This run uses the IHP SG13G2 PDK with a modified .lib file. The gates' delay, capacitance and power values were changed, so the results differ from those of the original IHP SG13G2. The other PDK files (.lef, .gds, wire RC) are unchanged.

**src/rtl/ocm_mailbox_poller_pkg.sv**
```systemverilog
// Shared types and word-layout constants for the OCM mailbox poller.
package ocm_mailbox_pkg;

    typedef enum logic [2:0] {
        StIdle,
        StRd,
        StWait,
        StCap,
        StWr
    } poller_state_e;

    // Command word written by the HPS.
    localparam int unsigned CMD_VALID_BIT = 31;
    localparam int unsigned CMD_SEQ_LSB   = 16;
    localparam int unsigned CMD_LED_LSB   = 0;

    // Status word written back by the fabric.
    localparam int unsigned STAT_ALIVE_BIT = 31;
    localparam int unsigned STAT_SEQ_LSB   = 16;
    localparam int unsigned STAT_POLL_LSB  = 8;
    localparam int unsigned STAT_KEY_LSB   = 4;
    localparam int unsigned STAT_SW_LSB    = 0;

    // Assemble the status word; unlisted bits stay zero.
    function automatic logic [31:0] pack_status(input logic [7:0] seq,
                                                input logic [7:0] poll,
                                                input logic [1:0] key,
                                                input logic [3:0] sw);
        logic [31:0] w;
        w = '0;
        w[STAT_ALIVE_BIT]         = 1'b1;
        w[STAT_SEQ_LSB +: 8]      = seq;
        w[STAT_POLL_LSB +: 8]     = poll;
        w[STAT_KEY_LSB +: 2]      = key;
        w[STAT_SW_LSB +: 4]       = sw;
        return w;
    endfunction

endpackage

```
**src/rtl/ocm_mailbox_poller_if.sv**
```systemverilog
// Avalon-style s2 port of the on-chip memory, as seen from the fabric.
interface ocm_mailbox_poller_if #(
    parameter int unsigned ADDR_W = 13
) ();

    logic [ADDR_W-1:0] s2_address;
    logic              s2_chipselect;
    logic              s2_write;
    logic [31:0]       s2_writedata;
    logic [3:0]        s2_byteenable;
    logic              s2_clken;
    logic [31:0]       s2_readdata;

    modport master (
        output s2_address,
        output s2_chipselect,
        output s2_write,
        output s2_writedata,
        output s2_byteenable,
        output s2_clken,
        input  s2_readdata
    );

    modport slave (
        input  s2_address,
        input  s2_chipselect,
        input  s2_write,
        input  s2_writedata,
        input  s2_byteenable,
        input  s2_clken,
        output s2_readdata
    );

endinterface

```
**src/rtl/ocm_mailbox_poller_timer.sv**
```systemverilog
// Free-running divider producing a one-cycle tick every POLL_DIV clocks.
module ocm_poll_timer #(
    parameter int unsigned POLL_DIV = 50000
) (
    input  logic clk,
    input  logic reset_n,
    output logic tick
);

    localparam int unsigned CW = (POLL_DIV > 1) ? $clog2(POLL_DIV) : 1;
    localparam logic [CW-1:0] LAST = CW'(POLL_DIV - 1);

    logic [CW-1:0] count;

    assign tick = (count == LAST);

    // Count 0..POLL_DIV-1 and wrap.
    always_ff @(posedge clk or negedge reset_n) begin
        if (!reset_n) begin
            count <= '0;
        end else if (tick) begin
            count <= '0;
        end else begin
            count <= count + 1'b1;
        end
    end

endmodule

```
**src/rtl/ocm_mailbox_poller.sv**
```systemverilog
// Polls an HPS-written command word in on-chip memory, latches the LED
// value on a new sequence number and writes back an ack/status word.
module ocm_mailbox_poller
    import ocm_mailbox_pkg::*;
#(
    parameter int unsigned ADDR_W       = 13,
    parameter int unsigned CMD_ADDR     = 0,
    parameter int unsigned STAT_ADDR    = 1,
    parameter int unsigned POLL_DIV     = 50000,
    parameter int unsigned READ_LATENCY = 1
) (
    input  logic                 clk,
    input  logic                 reset_n,
    ocm_mailbox_poller_if.master s2,
    input  logic [1:0]           key_in,
    input  logic [3:0]           dipsw_in,
    output logic [7:0]           led_out,
    output logic                 cmd_strobe,
    output logic                 busy
);

    localparam logic [1:0] WAIT_INIT = (READ_LATENCY >= 2) ? 2'(READ_LATENCY - 2) : 2'd0;

    poller_state_e     state;
    logic              tick;
    logic [ADDR_W-1:0] addr_q;
    logic              cs_q;
    logic              wr_q;
    logic [7:0]        led_q;
    logic              strobe_q;
    logic [7:0]        last_seq;
    logic              has_seq;
    logic [7:0]        poll_cnt8;
    logic [1:0]        wait_cnt;

    logic              cmd_valid;
    logic [7:0]        cmd_seq;
    logic [7:0]        cmd_led;
    logic              accept;
    logic              unused_cmd_bits;

    ocm_poll_timer #(
        .POLL_DIV (POLL_DIV)
    ) u_timer (
        .clk     (clk),
        .reset_n (reset_n),
        .tick    (tick)
    );

    assign cmd_valid       = s2.s2_readdata[CMD_VALID_BIT];
    assign cmd_seq         = s2.s2_readdata[CMD_SEQ_LSB +: 8];
    assign cmd_led         = s2.s2_readdata[CMD_LED_LSB +: 8];
    assign unused_cmd_bits = ^{s2.s2_readdata[30:24], s2.s2_readdata[15:8]};
    assign accept          = cmd_valid && (!has_seq || (cmd_seq != last_seq));

    assign s2.s2_address    = addr_q;
    assign s2.s2_chipselect = cs_q;
    assign s2.s2_write      = wr_q;
    assign s2.s2_byteenable = 4'hF;
    assign s2.s2_clken      = 1'b1;
    // Combinational so key/dipsw are taken in the WR cycle itself.
    assign s2.s2_writedata  = (state == StWr) ?
                              pack_status(last_seq, poll_cnt8, key_in, dipsw_in) : 32'h0;

    assign led_out    = led_q;
    assign cmd_strobe = strobe_q;
    assign busy       = (state != StIdle);

    // Poll transaction FSM: read command, capture, write status.
    always_ff @(posedge clk or negedge reset_n) begin
        if (!reset_n) begin
            state     <= StIdle;
            addr_q    <= '0;
            cs_q      <= 1'b0;
            wr_q      <= 1'b0;
            led_q     <= 8'h00;
            strobe_q  <= 1'b0;
            last_seq  <= 8'h00;
            has_seq   <= 1'b0;
            poll_cnt8 <= 8'h00;
            wait_cnt  <= 2'd0;
        end else begin
            strobe_q <= 1'b0;
            case (state)
                StIdle: begin
                    // Ticks in any other state are simply dropped.
                    if (tick) begin
                        state  <= StRd;
                        cs_q   <= 1'b1;
                        wr_q   <= 1'b0;
                        addr_q <= ADDR_W'(CMD_ADDR);
                    end
                end
                StRd: begin
                    cs_q   <= 1'b0;
                    addr_q <= '0;
                    if (READ_LATENCY > 1) begin
                        state    <= StWait;
                        wait_cnt <= WAIT_INIT;
                    end else begin
                        state <= StCap;
                    end
                end
                StWait: begin
                    if (wait_cnt == 2'd0) begin
                        state <= StCap;
                    end else begin
                        wait_cnt <= wait_cnt - 2'd1;
                    end
                end
                StCap: begin
                    if (accept) begin
                        led_q    <= cmd_led;
                        last_seq <= cmd_seq;
                        has_seq  <= 1'b1;
                        strobe_q <= 1'b1;
                    end
                    state  <= StWr;
                    cs_q   <= 1'b1;
                    wr_q   <= 1'b1;
                    addr_q <= ADDR_W'(STAT_ADDR);
                end
                StWr: begin
                    state     <= StIdle;
                    cs_q      <= 1'b0;
                    wr_q      <= 1'b0;
                    addr_q    <= '0;
                    poll_cnt8 <= poll_cnt8 + 8'd1;
                end
                default: begin
                    state <= StIdle;
                    cs_q  <= 1'b0;
                    wr_q  <= 1'b0;
                end
            endcase
        end
    end

endmodule
```
**src/flat_wrapper.sv**
```systemverilog
// flat-port wrapper written by rule: the top's interface ports become plain ports
module ocm_mailbox_poller_flat import ocm_mailbox_pkg::*;
#(
    parameter int unsigned ADDR_W       = 13,
    parameter int unsigned CMD_ADDR     = 0,
    parameter int unsigned STAT_ADDR    = 1,
    parameter int unsigned POLL_DIV     = 50000,
    parameter int unsigned READ_LATENCY = 1
)
  (clk, reset_n, key_in, dipsw_in, led_out, cmd_strobe, busy, s2_s2_address, s2_s2_chipselect, s2_s2_write, s2_s2_writedata, s2_s2_byteenable, s2_s2_clken, s2_s2_readdata);
  ocm_mailbox_poller_if #(.ADDR_W(ADDR_W)) s2_i ();
  input  logic clk;
  input  logic reset_n;
  input  logic [1:0] key_in;
  input  logic [3:0] dipsw_in;
  output logic [7:0] led_out;
  output logic cmd_strobe;
  output logic busy;
  output wire logic [$bits(s2_i.s2_address)-1:0] s2_s2_address;
  output wire logic [$bits(s2_i.s2_chipselect)-1:0] s2_s2_chipselect;
  output wire logic [$bits(s2_i.s2_write)-1:0] s2_s2_write;
  output wire logic [$bits(s2_i.s2_writedata)-1:0] s2_s2_writedata;
  output wire logic [$bits(s2_i.s2_byteenable)-1:0] s2_s2_byteenable;
  output wire logic [$bits(s2_i.s2_clken)-1:0] s2_s2_clken;
  input wire logic [$bits(s2_i.s2_readdata)-1:0] s2_s2_readdata;
  assign s2_s2_address = s2_i.s2_address;
  assign s2_s2_chipselect = s2_i.s2_chipselect;
  assign s2_s2_write = s2_i.s2_write;
  assign s2_s2_writedata = s2_i.s2_writedata;
  assign s2_s2_byteenable = s2_i.s2_byteenable;
  assign s2_s2_clken = s2_i.s2_clken;
  assign s2_i.s2_readdata = s2_s2_readdata;
  ocm_mailbox_poller #(.ADDR_W(ADDR_W), .CMD_ADDR(CMD_ADDR), .STAT_ADDR(STAT_ADDR), .POLL_DIV(POLL_DIV), .READ_LATENCY(READ_LATENCY)) u_core (.clk(clk), .reset_n(reset_n), .s2(s2_i), .key_in(key_in), .dipsw_in(dipsw_in), .led_out(led_out), .cmd_strobe(cmd_strobe), .busy(busy));
endmodule
```
**config.mk**
```make
export PLATFORM = ihp-sg13g2
export DESIGN_NAME = ocm_mailbox_poller_flat
export DESIGN_NICKNAME = d
export VERILOG_FILES = /design/src/rtl/ocm_mailbox_poller_pkg.sv /design/src/rtl/ocm_mailbox_poller_if.sv /design/src/rtl/ocm_mailbox_poller_timer.sv /design/src/rtl/ocm_mailbox_poller.sv /design/src/flat_wrapper.sv
export SDC_FILE = /design/constraint.sdc
export NUM_CORES = 1
export LEC_CHECK = 0
export BUFFER_PORTS_ARGS = -buffer_cell sg13g2_buf_2
export CORE_ASPECT_RATIO = 1.2
export CORE_MARGIN = 30
export CORE_UTILIZATION = 30
export CTS_CLUSTER_SIZE = 4
export DETAILED_ROUTE_END_ITERATION = 10
export LIB_FILES = /design/modified/sg13g2_stdcell_typ_1p20V_25C.lib
export PLACE_DENSITY = 0.59
export SLEW_MARGIN = 20
export SYNTH_ARGS = -nofsm -noshare
export SYNTH_HDL_FRONTEND = slang
export SYNTH_SLANG_ARGS = --single-unit
```
**constraint.sdc**
```tcl
create_clock -name clk -period 2.86 [get_ports clk]
set_clock_uncertainty 0.1 [all_clocks]
set_input_delay 0.143 -clock clk [delete_from_list [all_inputs] [get_ports clk]]
set_output_delay 0.143 -clock clk [all_outputs]
set_load 0.01 [all_outputs]
```
**ihp-sg13g2_excerpts/config.mk**
```make
# From ihp-sg13g2/config.mk (excerpt)
# The design's config.mk overrides what is set with ?=.
export DONT_USE_CELLS += \
sg13g2_lgcp_1 \
sg13g2_sighold \
sg13g2_slgcp_1 \
sg13g2_dfrbp_2
export MIN_ROUTING_LAYER    ?= Metal2
export MAX_ROUTING_LAYER    ?= Metal5
```
**ihp-sg13g2_excerpts/tech.lef**
```lef
# From ihp-sg13g2/lef/sg13g2_tech.lef (excerpt)
LAYER Metal2
  TYPE ROUTING ;
  DIRECTION VERTICAL ;
  PITCH 0.48 ;
  WIDTH 0.20 ;
END Metal2
LAYER Metal3
  TYPE ROUTING ;
  DIRECTION HORIZONTAL ;
  PITCH 0.42 ;
  WIDTH 0.20 ;
END Metal3
LAYER Metal4
  TYPE ROUTING ;
  DIRECTION VERTICAL ;
  PITCH 0.48 ;
  WIDTH 0.20 ;
END Metal4
LAYER Metal5
  TYPE ROUTING ;
  DIRECTION HORIZONTAL ;
  PITCH 0.42 ;
  WIDTH 0.20 ;
END Metal5
# From ihp-sg13g2/lef/sg13g2_stdcell.lef (excerpt)
SITE CoreSite
  CLASS CORE ;
  SIZE 0.48 BY 3.78 ;
END CoreSite
```
**ihp-sg13g2_excerpts/setRC.tcl**
```tcl
# From ihp-sg13g2/setRC.tcl (excerpt)
# Resistance in kohm and capacitance in pF, per um of wire. Final timing uses extracted values instead.
set_layer_rc -layer Metal2 -resistance 2.53519E-03 -capacitance 1.69121E-04
set_layer_rc -layer Metal3 -resistance 1.54329E-03 -capacitance 1.82832E-04
set_layer_rc -layer Metal4 -resistance 6.31424E-04 -capacitance 1.66454E-04
set_layer_rc -layer Metal5 -resistance 6.84051E-04 -capacitance 8.57431E-05
set_wire_rc -signal -resistance 2.07259E-03 -capacitance 1.73072E-04
set_wire_rc -clock -resistance 2.48603E-03 -capacitance 1.44812E-04
```
**ihp-sg13g2_excerpts/modified/cells.lib**
```liberty
/* modified .lib: these are not the original PDK's values */
/* Excerpt of the modified library that the flow read. Cells: for some kinds of gate, the type with
   the most total area after synthesis of run 1. It also covers part of the worst setup path after
   layout of run 1. Some of that path's arcs have their delay table, with only the index points near
   the path's slews and loads. The other tables are samples, cut to their first index points.
   Everything else is left out. */
/* /design/modified/sg13g2_stdcell_typ_1p20V_25C.lib (modified) */
library (sg13g2_stdcell_typ_1p20V_25C) {
  delay_model : table_lookup;
  capacitive_load_unit (1,pf);
  leakage_power_unit : "1pW";
  time_unit : "1ns";
  voltage_unit : "1V";
  input_threshold_pct_fall : 50;
  input_threshold_pct_rise : 50;
  nom_voltage : 1.2;
  output_threshold_pct_fall : 50;
  output_threshold_pct_rise : 50;
  slew_lower_threshold_pct_fall : 20;
  slew_lower_threshold_pct_rise : 20;
  slew_upper_threshold_pct_fall : 80;
  slew_upper_threshold_pct_rise : 80;
  power_lut_template (POWER_7x7ds1) {
    variable_1 : input_transition_time;
    variable_2 : total_output_net_capacitance;
  }
  lu_table_template (TIMING_DELAY_7x7ds1) {
    variable_1 : input_net_transition;
    variable_2 : total_output_net_capacitance;
  }
  power_lut_template (passive_POWER_7x1ds1) {
    variable_1 : input_transition_time;
  }
  cell (sg13g2_a22oi_1) {
    area : 10.8486;
    cell_leakage_power : 195.8;
    pin (Y) {
      direction : "output";
      function : "!((A1*A2)+(B1*B2))";
      max_capacitance : 0.3;
      timing () {
        related_pin : "A1";
        timing_sense : negative_unate;
        timing_type : combinational;
        cell_rise (TIMING_DELAY_7x7ds1) {
          index_1 ("0.0186, 0.0966");
          index_2 ("0.001, 0.0234");
          values ( \
            "0.0465048, 0.159573", \
            "0.0705441, 0.188216" \
          );
        }
      }
    }
    pin (A1) {
      direction : "input";
      capacitance : 0.00356915;
      rise_capacitance : 0.00354266;
      fall_capacitance : 0.00359565;
    }
    pin (A2) {
      direction : "input";
      capacitance : 0.00356004;
      rise_capacitance : 0.00361912;
      fall_capacitance : 0.00350098;
    }
    pin (B1) {
      direction : "input";
      capacitance : 0.00349355;
      rise_capacitance : 0.00365131;
      fall_capacitance : 0.0033358;
    }
    pin (B2) {
      direction : "input";
      capacitance : 0.0034677;
      rise_capacitance : 0.00354061;
      fall_capacitance : 0.0033948;
    }
  }
  cell (sg13g2_and2_1) {
    area : 9.072;
    cell_leakage_power : 254.579;
    pin (X) {
      direction : "output";
      function : "(A*B)";
      max_capacitance : 0.3;
      timing () {
        related_pin : "B";
        timing_sense : positive_unate;
        timing_type : combinational;
        cell_rise (TIMING_DELAY_7x7ds1) {
          index_1 ("0.174, 0.3294");
          index_2 ("0.001, 0.0234, 0.039, 0.0648");
          values ( \
            "0.142518, 0.22468, 0.275376, 0.358636", \
            "0.177786, 0.262877, 0.313482, 0.396693" \
          );
        }
      }
    }
    pin (A) {
      direction : "input";
      capacitance : 0.00348331;
      rise_capacitance : 0.00348579;
      fall_capacitance : 0.00348081;
    }
    pin (B) {
      direction : "input";
      capacitance : 0.00347448;
      rise_capacitance : 0.00354762;
      fall_capacitance : 0.00340135;
    }
  }
  cell (sg13g2_buf_1) {
    area : 7.2576;
    cell_leakage_power : 201.88;
    pin (X) {
      direction : "output";
      function : "A";
      max_capacitance : 0.3;
      timing () {
        related_pin : "A";
        timing_sense : positive_unate;
        timing_type : combinational;
        cell_rise (TIMING_DELAY_7x7ds1) {
          index_1 ("0.0186, 0.0966, 0.174, 0.3294");
          index_2 ("0.0234, 0.039");
          values ( \
            "0.162594, 0.224036", \
            "0.210411, 0.271954", \
            "0.240798, 0.302224", \
            "0.285813, 0.347122" \
          );
        }
      }
      internal_power () {
        related_pin : "A";
        rise_power (POWER_7x7ds1) {
          index_1 ("0.0186, 0.0966, 0.174");
          index_2 ("0.001, 0.0234");
          values ( \
            "0.00525727, 0.00563447", \
            "0.00500761, 0.00531678", \
            "0.00504256, 0.00526936" \
          );
        }
      }
    }
    pin (A) {
      direction : "input";
      capacitance : 0.00251236;
      rise_capacitance : 0.00254493;
      fall_capacitance : 0.0024798;
    }
  }
  cell (sg13g2_buf_2) {
    area : 9.072;
    pin (X) {
      direction : "output";
      function : "A";
      max_capacitance : 0.6;
      timing () {
        related_pin : "A";
        timing_sense : positive_unate;
        timing_type : combinational;
        cell_rise (TIMING_DELAY_7x7ds1) {
          index_1 ("0.0186, 0.0966, 0.174");
          index_2 ("0.001, 0.0468");
          values ( \
            "0.0790563, 0.177945", \
            "0.131847, 0.232259", \
            "0.166004, 0.268505" \
          );
        }
      }
    }
    pin (A) {
      direction : "input";
      capacitance : 0.00290738;
      rise_capacitance : 0.00295593;
      fall_capacitance : 0.00285883;
    }
  }
  cell (sg13g2_dfrbpq_1) {
    area : 48.9888;
    cell_leakage_power : 597.304;
    pin (Q) {
      direction : "output";
      function : "IQ";
      max_capacitance : 0.3;
      timing () {
        related_pin : "CLK";
        timing_sense : non_unate;
        timing_type : rising_edge;
        cell_fall (TIMING_DELAY_7x7ds1) {
          index_1 ("0.0186, 0.0966, 0.174");
          index_2 ("0.001, 0.0234, 0.039");
          values ( \
            "0.135771, 0.184024, 0.214483", \
            "0.168867, 0.217231, 0.247811", \
            "0.191116, 0.239454, 0.270001" \
          );
        }
      }
    }
    pin (CLK) {
      direction : "input";
      capacitance : 0.0034344;
      rise_capacitance : 0.00368199;
      fall_capacitance : 0.00314555;
      internal_power () {
        rise_power (passive_POWER_7x1ds1) {
          index_1 ("0.0186, 0.0966, 0.174");
          values ( \
            "0.010384, 0.0100209, 0.0100457" \
          );
        }
      }
    }
    pin (D) {
      direction : "input";
      capacitance : 0.00176033;
      rise_capacitance : 0.00174782;
      fall_capacitance : 0.00177285;
    }
    pin (RESET_B) {
      direction : "input";
      capacitance : 0.00630746;
      rise_capacitance : 0.00631977;
      fall_capacitance : 0.00629719;
    }
    ff (IQ,IQN) {
      clear : "RESET_B'";
      clocked_on : "CLK";
      next_state : "D";
    }
  }
  cell (sg13g2_inv_1) {
    area : 5.4432;
    cell_leakage_power : 77.4939;
    pin (Y) {
      direction : "output";
      function : "!(A)";
      max_capacitance : 0.3;
      timing () {
        related_pin : "A";
        timing_sense : negative_unate;
        timing_type : combinational;
        cell_rise (TIMING_DELAY_7x7ds1) {
          index_1 ("0.0186, 0.0966");
          index_2 ("0.001, 0.0234, 0.039");
          values ( \
            "0.0193308, 0.0798031, 0.120449", \
            "0.0374434, 0.119736, 0.162001" \
          );
        }
      }
    }
    pin (A) {
      direction : "input";
      capacitance : 0.00378503;
      rise_capacitance : 0.00385334;
      fall_capacitance : 0.00371674;
    }
  }
  cell (sg13g2_mux2_1) {
    area : 18.144;
    cell_leakage_power : 241.412;
    pin (X) {
      direction : "output";
      function : "(!S*A0)+(S*A1)";
      max_capacitance : 0.3;
      timing () {
        related_pin : "A0";
        timing_sense : positive_unate;
        timing_type : combinational;
        cell_rise (TIMING_DELAY_7x7ds1) {
          index_1 ("0.0186, 0.0966");
          index_2 ("0.001, 0.0234, 0.039");
          values ( \
            "0.0972031, 0.184091, 0.238706", \
            "0.140898, 0.228195, 0.282929" \
          );
        }
      }
    }
    pin (A0) {
      direction : "input";
      capacitance : 0.00316983;
      rise_capacitance : 0.00321823;
      fall_capacitance : 0.00312141;
    }
    pin (A1) {
      direction : "input";
      capacitance : 0.00328846;
      rise_capacitance : 0.00333667;
      fall_capacitance : 0.00324024;
    }
    pin (S) {
      direction : "input";
      capacitance : 0.00575735;
      rise_capacitance : 0.00581011;
      fall_capacitance : 0.00570459;
    }
  }
  cell (sg13g2_nand4_1) {
    area : 10.8864;
    cell_leakage_power : 143.768;
    pin (Y) {
      direction : "output";
      function : "!(A*B*C*D)";
      max_capacitance : 0.3;
      timing () {
        related_pin : "A";
        timing_sense : negative_unate;
        timing_type : combinational;
        cell_rise (TIMING_DELAY_7x7ds1) {
          index_1 ("0.0186, 0.0966, 0.174");
          index_2 ("0.001, 0.0234, 0.039");
          values ( \
            "0.0261642, 0.0871223, 0.128629", \
            "0.0504243, 0.128638, 0.171398", \
            "0.0624687, 0.161745, 0.209274" \
          );
        }
      }
    }
    pin (A) {
      direction : "input";
      capacitance : 0.00295716;
      rise_capacitance : 0.00298954;
      fall_capacitance : 0.00292477;
    }
    pin (B) {
      direction : "input";
      capacitance : 0.00310065;
      rise_capacitance : 0.00320019;
      fall_capacitance : 0.0030011;
    }
    pin (C) {
      direction : "input";
      capacitance : 0.00311994;
      rise_capacitance : 0.00323257;
      fall_capacitance : 0.00300731;
    }
    pin (D) {
      direction : "input";
      capacitance : 0.00308932;
      rise_capacitance : 0.00321491;
      fall_capacitance : 0.00296374;
    }
  }
  cell (sg13g2_nor2_1) {
    area : 7.2576;
    pin (Y) {
      direction : "output";
      function : "!(A+B)";
      max_capacitance : 0.3;
      timing () {
        related_pin : "B";
        timing_sense : negative_unate;
        timing_type : combinational;
        cell_rise (TIMING_DELAY_7x7ds1) {
          index_1 ("0.0186, 0.0966");
          index_2 ("0.001, 0.0234, 0.039");
          values ( \
            "0.0563555, 0.266936, 0.410183", \
            "0.0927261, 0.323069, 0.466476" \
          );
        }
      }
    }
    pin (A) {
      direction : "input";
      capacitance : 0.00416573;
      rise_capacitance : 0.00412669;
      fall_capacitance : 0.00420478;
    }
    pin (B) {
      direction : "input";
      capacitance : 0.00399911;
      rise_capacitance : 0.00410009;
      fall_capacitance : 0.00389812;
    }
  }
  cell (sg13g2_nor3_1) {
    area : 9.072;
    cell_leakage_power : 181.611;
    pin (Y) {
      direction : "output";
      function : "!(A+B+C)";
      max_capacitance : 0.3;
    }
    pin (A) {
      direction : "input";
      capacitance : 0.00412504;
      rise_capacitance : 0.00406908;
      fall_capacitance : 0.00418099;
    }
    pin (B) {
      direction : "input";
      capacitance : 0.0041405;
      rise_capacitance : 0.00412733;
      fall_capacitance : 0.00415368;
    }
    pin (C) {
      direction : "input";
      capacitance : 0.0039713;
      rise_capacitance : 0.00407737;
      fall_capacitance : 0.00386524;
    }
  }
  cell (sg13g2_o21ai_1) {
    area : 9.072;
    cell_leakage_power : 198.825;
    pin (Y) {
      direction : "output";
      function : "!((A1+A2)*B1)";
      max_capacitance : 0.3;
      timing () {
        related_pin : "A1";
        timing_sense : negative_unate;
        timing_type : combinational;
        cell_rise (TIMING_DELAY_7x7ds1) {
          index_1 ("0.0186, 0.0966, 0.174");
          index_2 ("0.001, 0.0234, 0.039");
          values ( \
            "0.0842203, 0.28177, 0.41704", \
            "0.120139, 0.3226, 0.458227", \
            "0.143494, 0.357544, 0.493667" \
          );
        }
      }
    }
    pin (A1) {
      direction : "input";
      capacitance : 0.00438302;
      rise_capacitance : 0.00450343;
      fall_capacitance : 0.0042626;
    }
    pin (A2) {
      direction : "input";
      capacitance : 0.00434278;
      rise_capacitance : 0.0045858;
      fall_capacitance : 0.00409976;
    }
    pin (B1) {
      direction : "input";
      capacitance : 0.00417252;
      rise_capacitance : 0.00428951;
      fall_capacitance : 0.00405553;
    }
  }
  cell (sg13g2_or2_1) {
    area : 9.072;
    cell_leakage_power : 116.044;
    pin (X) {
      direction : "output";
      function : "(A+B)";
      max_capacitance : 0.3;
      timing () {
        related_pin : "A";
        timing_sense : positive_unate;
        timing_type : combinational;
        cell_rise (TIMING_DELAY_7x7ds1) {
          index_1 ("0.0186, 0.0966");
          index_2 ("0.001, 0.0234, 0.039");
          values ( \
            "0.0580577, 0.126011, 0.170747", \
            "0.0963363, 0.164829, 0.209619" \
          );
        }
      }
    }
    pin (A) {
      direction : "input";
      capacitance : 0.00246875;
      rise_capacitance : 0.0024593;
      fall_capacitance : 0.00247819;
    }
    pin (B) {
      direction : "input";
      capacitance : 0.00229712;
      rise_capacitance : 0.00234896;
      fall_capacitance : 0.00224527;
    }
  }
  cell (sg13g2_tiehi) {
    area : 7.2576;
    cell_leakage_power : 74.3246;
    pin (L_HI) {
      direction : "output";
      function : "1";
    }
  }
  cell (sg13g2_xnor2_1) {
    area : 14.5152;
    cell_leakage_power : 212.296;
    pin (Y) {
      direction : "output";
      function : "!(A^B)";
      max_capacitance : 0.3;
      timing () {
        related_pin : "A";
        timing_sense : non_unate;
        timing_type : combinational;
        cell_rise (TIMING_DELAY_7x7ds1) {
          index_1 ("0.0186, 0.0966, 0.174");
          index_2 ("0.001, 0.0234, 0.039");
          values ( \
            "0.0603797, 0.206921, 0.306745", \
            "0.090951, 0.242627, 0.342856", \
            "0.109942, 0.273467, 0.374562" \
          );
        }
      }
      internal_power () {
        related_pin : "B";
        rise_power (POWER_7x7ds1) {
          index_1 ("0.0186, 0.0966");
          index_2 ("0.001, 0.0234");
          values ( \
            "0.00389778, 0.00388158", \
            "0.00373256, 0.00380981" \
          );
        }
      }
    }
    pin (A) {
      direction : "input";
      capacitance : 0.00719589;
      rise_capacitance : 0.00723837;
      fall_capacitance : 0.00715341;
    }
    pin (B) {
      direction : "input";
      capacitance : 0.00651304;
      rise_capacitance : 0.0065403;
      fall_capacitance : 0.00648577;
    }
  }
}
```
Results with the modified .lib:
Use of the excerpt's cells after synthesis of run 1
{"cell": "dfrbpq_1", "n": 50, "area_um2": 2449.4}
{"cell": "xnor2_1", "n": 24, "area_um2": 348.4}
{"cell": "buf_1", "n": 31, "area_um2": 225.0}
{"cell": "and2_1", "n": 24, "area_um2": 217.7}
{"cell": "nand4_1", "n": 16, "area_um2": 174.2}
{"cell": "mux2_1", "n": 7, "area_um2": 127.0}
{"cell": "nor3_1", "n": 13, "area_um2": 117.9}
{"cell": "o21ai_1", "n": 11, "area_um2": 99.8}
{"cell": "a22oi_1", "n": 9, "area_um2": 97.6}
{"cell": "inv_1", "n": 17, "area_um2": 92.5}
{"cell": "nor2_1", "n": 12, "area_um2": 87.1}
{"cell": "buf_2", "n": 6, "area_um2": 54.4}
{"cell": "or2_1", "n": 4, "area_um2": 36.3}
{"cell": "tiehi", "n": 1, "area_um2": 7.3}
{"cell": "other types (16)", "n": 61, "area_um2": 667.7}
{"cell": "all cells", "n": 286, "area_um2": 4802.4}

Worst setup path after layout of run 1, arc by arc
Loads are pin plus wire capacitance. Wire resistance can move a delay away from a plain table lookup.
{"block": "layout_path_start", "kind": "reg2out", "launch_clock_arrival_ns": 0.3623}
{"cell": "dfrbpq_1", "pins": "CLK->Q", "edges": "rise->fall", "input_wire_delay_ns": 0.0000, "in_slew_ns": 0.0785, "output_load_pF": 0.0329, "arc_delay_ns": 0.2278}
{"cell": "nor2_1", "pins": "B->Y", "edges": "fall->rise", "input_wire_delay_ns": 0.0004, "in_slew_ns": 0.0935, "output_load_pF": 0.0222, "arc_delay_ns": 0.3080}
{"cell": "and2_1", "pins": "B->X", "edges": "rise->rise", "input_wire_delay_ns": 0.0002, "in_slew_ns": 0.3190, "output_load_pF": 0.0444, "arc_delay_ns": 0.3274}
{"cell": "buf_1", "pins": "A->X", "edges": "rise->rise", "input_wire_delay_ns": 0.0014, "in_slew_ns": 0.2173, "output_load_pF": 0.0258, "arc_delay_ns": 0.2626}
{"cell": "buf_1", "pins": "A->X", "edges": "rise->rise", "input_wire_delay_ns": 0.0002, "in_slew_ns": 0.1582, "output_load_pF": 0.0375, "arc_delay_ns": 0.2898}
{"cell": "and2_1", "pins": "B->X", "edges": "rise->rise", "input_wire_delay_ns": 0.0005, "in_slew_ns": 0.2234, "output_load_pF": 0.0041, "arc_delay_ns": 0.1653}
{"cell": "buf_2", "pins": "A->X", "edges": "rise->rise", "input_wire_delay_ns": 0.0000, "in_slew_ns": 0.0407, "output_load_pF": 0.0193, "arc_delay_ns": 0.1335}
{"block": "layout_capture", "arrival_time_ns": 2.0798, "t_required_ns": 2.6170, "path_slack_ns": 0.5372}

Results with the modified .lib:
==> results of run 1 <==
==> layout by cell type (no fill, tap or decap), drive strengths merged, types with 7 or more instances in the layout <==
cell / instances
xnor2: 24
xor2: 8
nand4: 16
dfrbpq: 50
inv: 23
dlygate4sd3: 8
mux2: 7
and2: 24
nor3: 15
tielo: 21
buf: 92
o21ai: 11
nor2: 12
nand2: 10
a22oi: 9
nand3: 15
==> tightest hold or removal path: stages <==
cell and delay [ns]:
buf_2 0.08, inv_1 0.03, nor3_1 0.08, o21ai_1 0.06
nand3_1 0.06
==> through the flow <==
step | total power, W | util | hold slack (ns) | setup WS (ns) | std cells
global route | 0.00131 | 0.362 | 0.0121 | 0.270 | 377
detailed placement | 0.000990 | 0.343 | 0.143 | 0.892 | 354
floorplan | 0.000955 | - | 0.128 | 1.53 | 310
CTS | 0.00127 | 0.362 | 0.0107 | 0.486 | 377
global placement | 0.000989 | 0.343 | 0.145 | 0.913 | 354
finish | 0.00127 | 0.362 | 0.0269 | 0.537 | 377
==> area by class of cell <==
type / instances / area [µm²] / share of cell area
Clock buffer: 9 / 131 / 0.0230
Clock inverter: 6 / 32.7 / 0.00576
Inverter: 17 / 92.5 / 0.0163
Multi-Input combinational cell: 178 / 1940 / 0.342
Sequential cell: 50 / 2450 / 0.432
Tie cell: 26 / 189 / 0.0333
Timing Repair Buffer: 91 / 842 / 0.148
==> metal layers <==
layer | global-route usage | vias to the layer above | share of wire
Metal1 | - | 1136 | -
Metal3 | 0.0634 | 58 | 0.44
Metal4 | 0.000514 | 0 | 0.033
Metal5 | 0 | - | 0
Metal2 | 0.102 | 969 | 0.52
==> cell usage after synthesis (2+ instances only) <==
cell type / instances / area, µm²
and2_1: 24 / 218
nor2_1: 12 / 87.1
a22oi_1: 9 / 97.6
or2_1: 4 / 36.3
nor4_1: 4 / 43.5
nor3_1: 13 / 118
nand4_1: 16 / 174
buf_4: 2 / 29.0
nand2b_1: 3 / 27.2
and3_1: 2 / 25.4
dfrbpq_1: 50 / 2450
inv_1: 17 / 92.5
o21ai_1: 11 / 99.8
and4_1: 4 / 58.1
xor2_1: 8 / 116
buf_1: 31 / 225
nor3_2: 2 / 32.7
a21oi_1: 5 / 45.4
xnor2_1: 24 / 348
nand3_1: 15 / 136
buf_2: 6 / 54.4
nand2_1: 10 / 72.6
mux2_1: 7 / 127
==> worst paths after layout <==
kind                                                 from                            endpoint  slack, ns  cells past startpoint
hold / removal                          s2_s2_readdata[5]       u_core.led_out[5]$_DFFE_PN0P_       0.03                      5
setup reg to reg              u_core.state[0]$_DFFE_PN0P_     u_core.poll_cnt8[1]$_DFFE_PN0P_       1.23                      5
setup / recovery              u_core.state[0]$_DFFE_PN0P_                  s2_s2_writedata[2]       0.54                      6
max in group asynchronous                         reset_n  u_core.u_timer.count[12]$_DFF_PN0_       1.32                      4
hold reg to reg            u_core.wait_cnt[1]$_DFFE_PN0P_      u_core.wait_cnt[1]$_DFFE_PN0P_       0.17                      2
min in group asynchronous                         reset_n   u_core.u_timer.count[2]$_DFF_PN0_       0.50                      2
==> power by group through the flow <==
stage               Sequential (W)  Clock, W  Combinational, W
global route              0.000895  0.000325         0.0000943
finish                    0.000896  0.000286         0.0000839
detailed placement        0.000915         0         0.0000753
floorplan                 0.000916         0         0.0000392
global placement          0.000914         0         0.0000746
CTS                       0.000896  0.000297         0.0000826
==> kinds of logic (layout without fill, tap and decap cells) <==
family,after synthesis,in the layout,share of synthesized area
AND/OR/NAND/NOR,112,112,0.224
buffers and inverters,56,123,0.0835
other,2,26,0.00302
flip-flops,50,50,0.510
AO/OA/AOI/OAI,27,27,0.0562
multiplexers,7,7,0.0264
XOR/XNOR,32,32,0.0967
==> repair_timing <==
item,4_1_cts,5_1_grt
hold endpoints to repair,12,0
hold buffers,8,0
setup buffers,0,0
==> registers in the layout, summed over array words and instances (netlist names) <==
| signal | flops |
|---|---|
| u_core.cmd_strobe | 1 |
| u_core.s2.s2_address | 1 |
| u_core.u_timer.count | 16 |
| u_core.last_seq | 8 |
| u_core.s2.s2_write | 1 |
| u_core.s2.s2_chipselect | 1 |
| u_core.led_out | 8 |
| u_core.wait_cnt | 2 |
| u_core.has_seq | 1 |
| u_core.poll_cnt8 | 8 |
| u_core.state | 3 |
==> metrics.txt, run 1 <==
# fillers around 1000; Seq pwr share 0.708; global route total overflow 0; later-pin clock latency in the skew report about 0.36 ns; worst vdd ir 0.00276 V; slew at the pin closest to its max-slew limit between 0.4 and 0.5 ns; slowest CP cell and2_1; Setup TNS 0 ns; htree depth 3; Startpoint Class register; Pins Over Slew Limit 0; CP top delay family simple AND/OR/NAND/NOR gates; clock-pin slew on the worst setup and hold paths 0.08 ns; WL Metal3 ~4600 µm; initial antenna violation count 0; I/O Pins 102; switching share of power 0.187; Post-DRT Antenna Nets 0; GRT Total Usage 0.0404; Post-DP HPWL between 8000 and 9000 µm; RSZ-0062 raised after global routing false; Final Cell Area approximately 5700 µm²; Relative slew margins 0.825; PwrDens between 200 and 250 nW/µm²; die area roughly 35000 µm²; crit share post-route 0.812; Hold Path Class in2reg; worst endpoint required time around 2.6 ns; largest net degree at the start of global routing 9; final hold vios 0; antenna cells 0; status completed; max-fanout violation count 0; crit path max fanout 8; CP arrival 2.08 ns; post-synthesis sequential area ratio 0.510; crit path time final ~2.3 ns; area grow syn2layout 18.1%; clock sink count 50; drt first pass iters 4; Placer Congestion about 0.54; Leak Pwr approximately 840 nW; Metal4 WL 343 µm; Ys Warns 1; share of layout cells above drive strength 1 0.191; detailed-route via count 2163; Clock Tree Buf Depth 2; Synth cell types 30; Die Span X approximately 180 µm; # DRC 0; Initial DRC Count between 90 and 100; Initial Util 0.306; post-DR vias/cell roughly 5.7; max-cap check violation count 0; Syn Inst Count about 290; Placement Cell Area roughly 5400 µm²; Final Setup Violations 0; # Taps 0; Metal2 WL about 5400 µm; final net count 413; Cell Rows 36; Psw 0.000237 W; CP Buf/Inv Count 3; Post-CTS Resized 0; Yosys reg bits 50; Crit Path Class reg2out; total CTS buffers 9; Peak Freq approximately 0.43 GHz; proportion of power drawn by combinational gates 0.066; CTS tree done; WL per Instance about 27 µm; CP max stage delay 0.33 ns; die height 199 µm; clock power share 0.226; PortBufs 60; root buffer cell buf_4; drt total wl between 10000 and 15000 µm; global-route wire length before repair between 15000 and 20000 µm; Synth Flop Type dfrbpq_1; P_int ~0.0010 W; critical path, cell by cell nor2_1, and2_1, buf_1, buf_1, and2_1, buf_2; Post-Syn Area ~4800 µm²; Mapped Avg Cell Area 16.8 µm²; CP Capture Type output pin; Core Region between 15000 and 20000 µm²; vias in the first global route roughly 2300
Power figures use the tool's default switching activity.
==> run 2: changes to the inputs <==
ABC_AREA = 1   (was not set)
PLACE_DENSITY = 0.6   (was 0.59)
clock period = 2.25 ns   (was 2.86 ns; I/O delays follow)
Results with the modified .lib:
==> metrics.txt, run 2 <==
Synth top area share 0.536; # DRC 0; clock-pin slew on the worst setup and hold paths ~0.07 ns; total CTS buffers 9; global route total overflow 0; Die Span X between 150 and 200 µm; Hold Worst Slack about 0.023 ns; drt first pass iters 4; Synth cell types 24; Initial DRC Count ~60; multiplexer share of the synthesized area 0.0397; R2R setup slack approximately 0.7 ns; worst vdd ir 0.00287 V; max-fanout violation count 0; post-synthesis sequential area ratio 0.536; share of layout cells above drive strength 1 0.193; htree depth 3; Metal4 WL around 91 µm; initial antenna violation count 0; max reg flops 16; post-synthesis simple-gate area fraction 0.170; WL per Instance ~24 µm; die area approximately 34000 µm²; vias in the first global route roughly 2100; CP arrival approximately 1.7 ns; Final Setup Violations 0; final hold vios 0; crit share post-route 0.861; Placer Congestion 0.567; top post-synthesis cells by area dfrbpq_1 54%, inv_1 7.9%, nand2_1 7.1%; Synth area leader dfrbpq_1; Post-CTS Hold Buffers 18; top cells by count, synth 66 x inv_1, 50 x dfrbpq_1, 45 x nand2_1; Initial Util 0.308; CTS tree done; Setup WS post-layout between 0.3 and 0.4 ns; slew at the pin closest to its max-slew limit 0.383 ns; CP Capture Type output pin; most common cell in the netlist inv_1; Hold Path Class in2reg; global-route wire length before repair about 14000 µm; Post-Syn Area around 4600 µm²; Post-DRT Antenna Nets 0; Leak Pwr around 800 nW; later-pin clock latency in the skew report about 0.37 ns; Crit Path Class reg2out; Core Region about 15000 µm²; complex-gate fraction of the synthesized area 0.0592; I/O Pins 102; clock sink count 50; post-DR vias/cell around 4.9; WL Metal3 ~4200 µm; worst endpoint required time about 2.0 ns; antenna cells 0; commonest non-fill, non-tap cell in the layout inv_1; final net count 435; drt total wl ~9600 µm; Peak Freq around 0.52 GHz; Pins Over Slew Limit 0; hold path depth 4; Reg area 2450 µm²; Cell Rows 35; most frequent cells in the layout 72 x inv_1, 63 x buf_2, 50 x dfrbpq_1; area grow syn2layout 22.9%; Clock Tree Buf Depth 2; Biggest register u_core.u_timer.count; Startpoint Class register; Synth Flop Type dfrbpq_1; Post-CTS Resized 0; R2R depth 12; die height between 150 and 200 µm; PwrDens 273 nW/µm²; crit path max fanout 8; largest net degree at the start of global routing 9; Post-DP HPWL around 7700 µm; crit path time final 1.94 ns; setup bufs post-CTS 0; Ys Warns 1; main combinational cell family by area after synthesis simple AND/OR/NAND/NOR gates; Mapped Avg Cell Area between 15 and 20 µm²; Syn Inst Count 300; max-cap check violation count 0; Relative slew margins 0.847; # fillers about 950; root buffer cell buf_4; PortBufs 60; # Taps 0; Metal2 WL about 5200 µm; pre-CTS setup slack around 0.66 ns; detailed-route via count roughly 2000; Setup TNS 0 ns; status completed; RSZ-0062 raised after global routing false; Yosys reg bits 50; xor and xnor area share after synthesis 0.0572; multi-input logic area 1490 µm²; GRT Total Usage 0.0395
-- run 2: final timing paths --
| check | startpoint | end |
|---|---|---|
| min in group asynchronous | reset_n | u_core.last_seq[6]$_DFFE_PN0P_ |
| max | u_core.state[0]$_DFFE_PN0P_ | s2_s2_writedata[11] |
| min | s2_s2_readdata[31] | u_core.has_seq$_DFFE_PN0P_ |
| max reg2reg | u_core.u_timer.count[0]$_DFF_PN0_ | u_core.u_timer.count[15]$_DFF_PN0_ |
| max in group asynchronous | reset_n | u_core.poll_cnt8[0]$_DFFE_PN0P_ |
| min reg2reg | u_core.wait_cnt[1]$_DFFE_PN0P_ | u_core.wait_cnt[1]$_DFFE_PN0P_ |
-- run 2: through the flow --
stage,instances,total power (W),util,area [µm²]
after detailed placement,366,0.00118,0.347,5160
final,399,0.00154,0.378,5620
after floorplan,324,0.00115,-,4740
after CTS,399,0.00154,0.378,5620
after global routing,399,0.00158,0.378,5620
after global placement,366,0.00118,0.347,5160
-- run 2: logic make-up (layout without fill, tap and decap cells) --
family	after synthesis	in the layout
flops	50	50
other cells	2	26
buf+inv	101	176
xor+xnor	18	18
mux	10	10
compound gates	28	28
simple gates	91	91
-- run 2: per-layer routing --
| metal | share of wire | vias up | track usage |
|---|---|---|---|
| Metal2 | 0.55 | 829 | 0.0962 |
| Metal1 | - | 1109 | - |
| Metal3 | 0.44 | 19 | 0.0647 |
| Metal4 | 0.0095 | 0 | 0 |
| Metal5 | 0 | - | 0 |
-- run 2: layout make-up --
cell class / instances / share of cell area
multi-input combinational: 147 / 0.265
inverter: 70 / 0.0691
tie: 26 / 0.0336
clock inverter: 6 / 0.00582
sequential: 50 / 0.436
timing repair buffer: 91 / 0.167
clock buffer: 9 / 0.0233
-- run 2: power breakdown --
| group | switching [W] | internal [W] |
|---|---|---|
| Clock | 0.000222 | 0.000141 |
| Sequential | 0 | 0.00111 |
| Combinational | 0.0000373 | 0.0000280 |
| Total | 0.000259 | 0.00128 |
-- run 2: critical path, cell delays in order (launching register included) --
cell      delay [ns]
dfrbpq_1        0.21
inv_1           0.09
nand3_1         0.16
inv_1           0.18
buf_2           0.23
buf_1           0.23
nand2_1         0.10
inv_1           0.04
buf_2           0.11
==> run 3: changes to the inputs <==
CELL_PAD_IN_SITES_DETAIL_PLACEMENT = 1   (was not set)
CELL_PAD_IN_SITES_GLOBAL_PLACEMENT = 1   (was not set)
PLACE_DENSITY = 0.73   (was 0.6)
Results with the modified .lib:
==> metrics.txt, run 3 (same netlist as run 2, synthesis figures left out) <==
status completed; Startpoint Class register; die area 33700 µm²; R2R setup slack around 0.65 ns; I/O Pins 102; worst vdd ir between 0.003 and 0.004 V; area grow syn2layout 23.1%; drt total wl between 10000 and 15000 µm; Placement Cell Area slightly above 5000 µm²; Non-Filler Instances between 400 and 500; antenna cells 0; crit path max fanout 7; most frequent cells in the layout 72 x inv_1, 61 x buf_2, 50 x dfrbpq_1; htree depth 3; Crit Path Class reg2out; share of layout cells above drive strength 1 0.187; # Taps 0; CTS tree done; Final Cell Area 5630 µm²; die height approximately 200 µm; slew at the pin closest to its max-slew limit 0.400 ns; clock sink count 50; setup bufs post-CTS 0; RSZ-0062 raised after global routing false; later-pin clock latency in the skew report around 0.37 ns; post-DR vias/cell slightly below 5; initial antenna violation count 0; final net count around 440; max-fanout violation count 0; global route total overflow 0; Biggest register u_core.u_timer.count; largest net degree at the start of global routing 9; commonest non-fill, non-tap cell in the layout inv_1; root buffer cell buf_4; GRT Total Usage 0.0418; Final Setup Violations 0; critical path, cell by cell inv_1, nand3_1, inv_1, buf_1, buf_1, nand2_1, inv_1, buf_2; CP Capture Type output pin; Post-DP HPWL roughly 8300 µm; slowest CP cell buf_1; CP arrival between 1.5 and 2 ns; total CTS buffers 9; dpl cells ~370; max-cap check violation count 0; Hold Path Class in2reg; drt first pass iters 4; Post-DRT Antenna Nets 0; Leak Pwr approximately 730 nW; Initial Util 0.308; Setup TNS 0 ns; worst endpoint required time roughly 2.0 ns; WL per Instance 25.4 µm; CP max stage delay about 0.27 ns; Cell Rows 35; Pins Over Slew Limit 0; crit path time final 1.94 ns; Initial DRC Count 67; Clock Tree Buf Depth 2; # DRC 0; global-route wire length before repair between 15000 and 20000 µm; clock-pin slew on the worst setup and hold paths 0.08 ns; Die Span X around 170 µm; detailed-route via count around 2000; crit share post-route 0.863; CP most frequent cell inv_1; final hold vios 0; PortBufs 60; max reg flops 16; Placer Congestion around 0.54; Peak Freq approximately 0.5 GHz; Relative slew margins 0.841; Core Region around 15000 µm²; PwrDens between 200 and 300 nW/µm²; vias in the first global route about 2200
==> run 3: changes by cell type in the layout (fill, tap and decap cells not counted) <==
cell	change
buf_1	+4
buf_2	-2
==> run 3: power by group <==
group | switching (W) | internal [W]
logic | 0.0000385 | 0.0000283
registers | 0 | 0.00111
clock network | 0.000230 | 0.000141
total | 0.000269 | 0.00128
==> run 3: worst paths after layout <==
path                                                      end  cells past startpoint                              start
setup reg to reg           u_core.u_timer.count[15]$_DFF_PN0_                     12  u_core.u_timer.count[0]$_DFF_PN0_
hold reg to reg             u_core.u_timer.count[0]$_DFF_PN0_                      1  u_core.u_timer.count[0]$_DFF_PN0_
max in group asynchronous     u_core.poll_cnt8[0]$_DFFE_PN0P_                      4                            reset_n
setup / recovery                           s2_s2_writedata[4]                      8        u_core.state[0]$_DFFE_PN0P_
hold / removal                 u_core.last_seq[7]$_DFFE_PN0P_                      4                 s2_s2_readdata[31]
min in group asynchronous  u_core.u_timer.count[11]$_DFF_PN0_                      2                            reset_n
==> run 3: through the flow <==
step / power (W) / hold slack, ns / utilization / setup slack [ns]
2_1_floorplan: 0.00115 / 0.0979 / - / 0.876
3_3_place_gp: 0.00118 / 0.132 / 0.348 / 0.639
3_5_place_dp: 0.00118 / 0.150 / 0.348 / 0.626
4_1_cts: 0.00156 / 0.0474 / 0.379 / 0.240
5_1_grt: 0.00160 / 0.0352 / 0.379 / 0.0622
6_report: 0.00155 / 0.0585 / 0.379 / 0.308
==> run 3: final cells by class <==
class / instances / area [µm²]
fillers: 1082 / 9230
flip-flops and latches: 50 / 2450
clock inverters: 6 / 32.7
multi-input cells: 147 / 1490
inverters: 70 / 388
tie cells: 26 / 189
clock buffers: 9 / 131
repair buffers: 93 / 949
==> run 3: critical path, delay by kind of cell, from the launching register on <==
kind / cells / cell delay, ns
simple gates: 2 / 0.25
buf+inv: 6 / 0.90
flops: 1 / 0.21
==> run 3: timing repair <==
action / in CTS / in global routing
hold buffers: 18 / 0
hold endpoints to repair: 20 / 0
gates resized for setup: 0 / 0
==> run 3: layer usage <==
layer	wire [µm]	vias up	track usage	part of all wire
Metal2	5960	876	0.111	0.59
Metal4	14	0	0	0.0014
Metal1	-	1110	-	-
Metal5	0	-	0	0
Metal3	4190	5	0.0604	0.41
